`config.mk`:
```
export PLATFORM = ihp-sg13g2
export DESIGN_NAME = quant_block_scheduler
export DESIGN_NICKNAME = d
export VERILOG_FILES = /design/src/rtl/quant_block_scheduler.sv
export SDC_FILE = /design/constraint.sdc
export NUM_CORES = 1
export LEC_CHECK = 0
export ABC_AREA = 1
export BUFFER_PORTS_ARGS = -buffer_cell sg13g2_buf_2
export CAP_MARGIN = 5
export CORE_ASPECT_RATIO = 1.25
export CORE_MARGIN = 20
export CORE_UTILIZATION = 45
export DETAILED_ROUTE_END_ITERATION = 8
export PLACE_DENSITY_LB_ADDON = 0.08
export RECOVER_POWER = 100
export SLEW_MARGIN = 15
export SYNTH_ARGS = -nofsm -noshare
export SYNTH_HDL_FRONTEND = slang
export SYNTH_SLANG_ARGS = --single-unit
```
`constraint.sdc`:
```
create_clock -name clk -period 1.4 [get_ports clk]
set_clock_uncertainty 0.1 [all_clocks]
set_input_delay 0.21 -clock clk [delete_from_list [all_inputs] [get_ports clk]]
set_output_delay 0.21 -clock clk [all_outputs]
set_load 0.01 [all_outputs]
```
`src/rtl/quant_block_scheduler.sv`:
```
// Round-robin scheduler streaming 8x8 DCT blocks from Y/Cb/Cr buffers into shared luma/chroma quantizer lanes.
// Build option: define QUANT_SCHED_ZIGZAG_EN to read coefficients in JPEG zigzag order instead of raster order.
module quant_block_scheduler #(
   parameter int unsigned DATA_WIDTH = 10,
   parameter int unsigned NUM_REQ    = 3
) (
   input  logic                  clk,
   input  logic                  rst,
   input  logic [NUM_REQ-1:0]    req,
   output logic [NUM_REQ-1:0]    done,
   output logic [NUM_REQ-1:0]    grant,
   output logic [5:0]            rd_addr,
   output logic                  rd_en,
   input  logic [DATA_WIDTH-1:0] rd_data,
   input  logic                  dst_ready,
   output logic                  q_en,
   output logic [5:0]            q_addr,
   output logic [DATA_WIDTH-1:0] q_data,
   output logic                  q_chroma,
   output logic                  busy
);

   localparam int unsigned IDX_W  = (NUM_REQ > 1) ? $clog2(NUM_REQ) : 1;
   localparam int unsigned ADDR_W = 6;

   typedef enum logic [1:0] {
      IDLE  = 2'd0,
      READ  = 2'd1,
      FLUSH = 2'd2
   } state_e;

`ifdef QUANT_SCHED_ZIGZAG_EN
   localparam logic [ADDR_W-1:0] ZIGZAG [64] = '{
       0,  1,  8, 16,  9,  2,  3, 10, 17, 24, 32, 25, 18, 11,  4,  5,
      12, 19, 26, 33, 40, 48, 41, 34, 27, 20, 13,  6,  7, 14, 21, 28,
      35, 42, 49, 56, 57, 50, 43, 36, 29, 22, 15, 23, 30, 37, 44, 51,
      58, 59, 52, 45, 38, 31, 39, 46, 53, 60, 61, 54, 47, 55, 62, 63
   };

   function automatic logic [ADDR_W-1:0] ordering(input logic [ADDR_W-1:0] cnt);
      return ZIGZAG[cnt];
   endfunction
`else
   function automatic logic [ADDR_W-1:0] ordering(input logic [ADDR_W-1:0] cnt);
      return cnt;
   endfunction
`endif

   state_e              state_q, state_d;
   logic [ADDR_W-1:0]   count_q, count_d;
   logic [IDX_W-1:0]    ptr_q, ptr_d;
   logic [IDX_W-1:0]    gidx_q, gidx_d;
   logic [NUM_REQ-1:0]  grant_q, grant_d;
   logic [NUM_REQ-1:0]  done_q, done_d;
   logic                busy_q, busy_d;
   logic                q_chroma_q, q_chroma_d;
   logic                rd_en_q, rd_en_d;
   logic [ADDR_W-1:0]   rd_addr_q, rd_addr_d;
   logic                q_en_q, q_en_d;
   logic [ADDR_W-1:0]   q_addr_q, q_addr_d;

   logic                arb_found;
   logic [IDX_W-1:0]    arb_idx;
   logic [IDX_W-1:0]    cand;

   // First requester at or after the round-robin pointer, cyclically.
   always_comb begin
      arb_found = 1'b0;
      arb_idx   = '0;
      cand      = '0;
      for (int unsigned i = 0; i < NUM_REQ; i++) begin
         cand = IDX_W'((32'(ptr_q) + i) % NUM_REQ);
         if (!arb_found && req[cand]) begin
            arb_found = 1'b1;
            arb_idx   = cand;
         end
      end
   end

   always_comb begin
      state_d    = state_q;
      count_d    = count_q;
      ptr_d      = ptr_q;
      gidx_d     = gidx_q;
      grant_d    = grant_q;
      done_d     = '0;
      busy_d     = busy_q;
      q_chroma_d = q_chroma_q;
      rd_en_d    = 1'b0;
      rd_addr_d  = '0;
      // Quantizer bus trails the buffer read strobe by one cycle.
      q_en_d     = rd_en_q;
      q_addr_d   = rd_addr_q;

      unique case (state_q)
         IDLE: begin
            if (arb_found && dst_ready) begin
               gidx_d     = arb_idx;
               grant_d    = NUM_REQ'(1) << arb_idx;
               busy_d     = 1'b1;
               q_chroma_d = (arb_idx != '0);
               count_d    = '0;
               state_d    = READ;
            end
         end
         READ: begin
            rd_en_d   = 1'b1;
            rd_addr_d = ordering(count_q);
            count_d   = count_q + ADDR_W'(1);
            if (count_q == ADDR_W'(63)) begin
               state_d = FLUSH;
            end
         end
         FLUSH: begin
            done_d  = grant_q;
            ptr_d   = (gidx_q == IDX_W'(NUM_REQ - 1)) ? '0 : gidx_q + IDX_W'(1);
            grant_d = '0;
            busy_d  = 1'b0;
            state_d = IDLE;
         end
         default: begin
            state_d = IDLE;
         end
      endcase
   end

   always_ff @(posedge clk) begin
      if (rst) begin
         state_q    <= IDLE;
         count_q    <= '0;
         ptr_q      <= '0;
         gidx_q     <= '0;
         grant_q    <= '0;
         done_q     <= '0;
         busy_q     <= 1'b0;
         q_chroma_q <= 1'b0;
         rd_en_q    <= 1'b0;
         rd_addr_q  <= '0;
         q_en_q     <= 1'b0;
         q_addr_q   <= '0;
      end else begin
         state_q    <= state_d;
         count_q    <= count_d;
         ptr_q      <= ptr_d;
         gidx_q     <= gidx_d;
         grant_q    <= grant_d;
         done_q     <= done_d;
         busy_q     <= busy_d;
         q_chroma_q <= q_chroma_d;
         rd_en_q    <= rd_en_d;
         rd_addr_q  <= rd_addr_d;
         q_en_q     <= q_en_d;
         q_addr_q   <= q_addr_d;
      end
   end

   assign grant    = grant_q;
   assign done     = done_q;
   assign busy     = busy_q;
   assign q_chroma = q_chroma_q;
   assign rd_en    = rd_en_q;
   assign rd_addr  = rd_addr_q;
   assign q_en     = q_en_q;
   assign q_addr   = q_addr_q;
   // Buffer data arrives aligned with the delayed strobe; zeroed when idle.
   assign q_data   = q_en_q ? rd_data : '0;

endmodule

```
==> flow_metrics.tcl <==
set metrics [dict create \
    antenna_found_initial 0 \
    finalMaxSlewViolations 0 \
    track_usage_pct 5.21 \
    die_x_um 112 \
    fin_total_pwr_mw 1.94 \
    use_metal4_pct 0 \
    hp-class "input port to register" \
    syn_avg_cell_area_sq_um 15.8 \
    drtAntennaViolNets 0 \
    clock_sinks 34 \
    portBuffers 47 \
    status "completed" \
    synth_area_sq_um 2920 \
    cts_resized 0 \
    root_buffer "buf_4" \
    yosysMostFrequentCell "dfrbpq_1" \
    cp_max_fo 5 \
    grt_pass1_vias 1325 \
    finalCritPeriodShare_pct 83.1 \
    grt_max_degree 9 \
    fin_nets 293 \
    grt_util_metal3_pct 7.97 \
    maxCapViolations 0 \
    utilization_pct 58.8 \
    antenna_cells 0 \
    max_freq_mhz 860 \
    crit_path_frequent_cell "nor2_2" \
    drt_iter0_drc 55 \
    synth.largest_area_cell "dfrbpq_1" \
    routedWlPerCell_um 17.4 \
    dieArea_sq_um 14600 \
    max-vdd-ir-drop_mv 3.21 \
    syn_inst 185 \
    drv_fanout 0 \
    clk_pin_slew_ns 0.04 \
    clk_latency_ns 0.22 \
    start_util_pct 46.9 \
    gr-usage-metal2_pct 13.5 \
    finalHoldViolCount 0 \
    cts_buffers 9 \
    synth.yosys.seq_area_share_pct 57.1 \
    cts_setup_buffers 0 \
    wirelength_um 4880 \
    viasPerCell 4.43 \
    synth_top_cell_area_share_pct 57.1 \
    cp-startpoint "ptr_q[0]$_SDFFE_PP0P_" \
    finalSetupViolCount 0 \
    grt.overflow.total 0 \
    synth_area_leaders "dfrbpq_1 57%, nand2_1 8.0%, inv_1 5.2%" \
    crit_path_top_delay_cell "dfrbpq_1" \
    fin_crit_ns 1.16 \
    dp_hpwl_um 4030 \
    routabilityCongestion 0.578 \
    holdWs_ns 0.166 \
    design_area_sq_um 3660 \
    grt_pass1_wl_um 8180 \
    crit_type "register to register" \
    dpl_cell_area_sq_um 3590 \
    cp-start-kind "register" \
    synth.distinct_cells 23 \
    die_height_um 130 \
    clk_path_buf_depth 2 \
    core_sq_um 6220 \
    num_tap_cells 0 \
    worst_slew_pin_slew_ns 0.227 \
    rows 23 \
    holdCritStartpoint "rst" \
    htreeDepth 3 \
    holdBufCountCts 0 \
    dr.pass1.iters 4 \
    drive_above_1_share_pct 12.8 \
    worst_ep_arrival_time_ns 1.16 \
    busiest_layer "Metal2" \
    ys.warnings.count 1 \
    rr_startpoint "ptr_q[0]$_SDFFE_PP0P_" \
    io_pins 48 \
    ys_top_cells_by_count "34 x dfrbpq_1, 32 x nand2_1, 28 x inv_1" \
    tritoncts "built" \
    area_growth_pct 25.4 \
    rsz0062_at_grt "false" \
    fillers 374 \
    slew_headroom_pct 90.9 \
    remaining_drc_errors 0 \
    setup_tns_ns 0 \
    endpoint_kind "register" \
    cp.required_ns 1.40 \
    crit_chain "inv_1 > nand2_1 > nand2_1 > nor2_2 > nor2_2 > nor2b_1 > nor2_1 > nand2_2 > nor2_2 > nor2b_2 > nor2b_2" \
    max_stage_delay_ns 0.22 \
    leakagePower_nw 169 \
    power_density_nw_per_um2 531 \
    synth_top_flop_cell "dfrbpq_1" \
    synth_seq_cells 34 \
    num_vias 1246 \
]
==> power by group <==
part | switching (mW) | internal (mW)
sequential | 0.00994 | 1.34
clock | 0.226 | 0.248
combinational | 0.0722 | 0.0429
total | 0.308 | 1.63
==> metal layers <==
layer / vias up / routed length [um]
Metal5: - / 0
Metal1: 747 / -
Metal3: 4 / 2170
Metal4: 0 / 27
Metal2: 495 / 2680
==> flip-flops by register name, indices dropped and copies added (netlist names) <==
signal / flops
q_addr: 6
state_q: 2
q_chroma: 1
busy: 1
grant: 3
done: 3
q_en: 1
gidx_q: 2
count_q: 6
rd_addr: 6
rd_en: 1
ptr_q: 2
==> critical path, delay by kind of cell (launching register included) <==
kind                   cells  cell delay, ns
flip-flops                 1            0.22
buffers and inverters      1            0.07
AND/OR/NAND/NOR           10            0.65
==> final timing paths <==
check | end | slack (ns) | cells past startpoint
worst min-delay path | count_q[5]$_SDFFE_PP0P_ | 0.17 | 2
worst max register to register | grant[0]$_SDFFE_PP0P_ | 0.24 | 11
worst max-delay path | grant[0]$_SDFFE_PP0P_ | 0.24 | 11
worst min register to register | q_addr[5]$_SDFF_PP0_ | 0.17 | 1
==> layout make-up <==
type / count / area [sq um] / area share (%)
Inverter: 33 / 185 / 5.06
Sequential cell: 34 / 1670 / 45.5
Multi-Input combinational cell: 114 / 1000 / 27.4
Clock inverter: 6 / 32.7 / 0.893
Timing Repair Buffer: 51 / 396 / 10.8
Tie cell: 34 / 247 / 6.75
Clock buffer: 9 / 131 / 3.57
==> cell usage in the layout, fill, tap and decap left out <==
cell type  count
inv_4          1
a21o_1         1
nor2_1        20
nor2_2         5
and3_1         3
dfrbpq_1      34
buf_2         14
buf_4          9
xnor2_1        1
tiehi         34
inv_1         38
nand2_2        2
nand2_1       35
nor3_2         2
buf_1         37
a21oi_1        9
nor2b_2        2
o21ai_1        4
and2_1         1
nand4_1        1
nand3_1       12
a22oi_1        3
nor2b_1       12
nand2b_2       1
==> stage by stage <==
step / std cells / setup slack [ns]
floorplan: 218 / 0.415
global placement: 266 / 0.241
detailed placement: 266 / 0.232
CTS: 281 / 0.305
global route: 281 / 0.115
finish: 281 / 0.237
==> cell families after synthesis <==
kind of cell | count (synthesis) | synth area share [%]
AOI/OAI and AO/OA | 17 | 5.59
xor gates and xnor gates | 1 | 0.498
buffers and inverters | 36 | 7.46
DFF | 34 | 57.1
other | 1 | 0.249
and+or+nand+nor | 96 | 29.1
(Power assumes the default switching activity.)
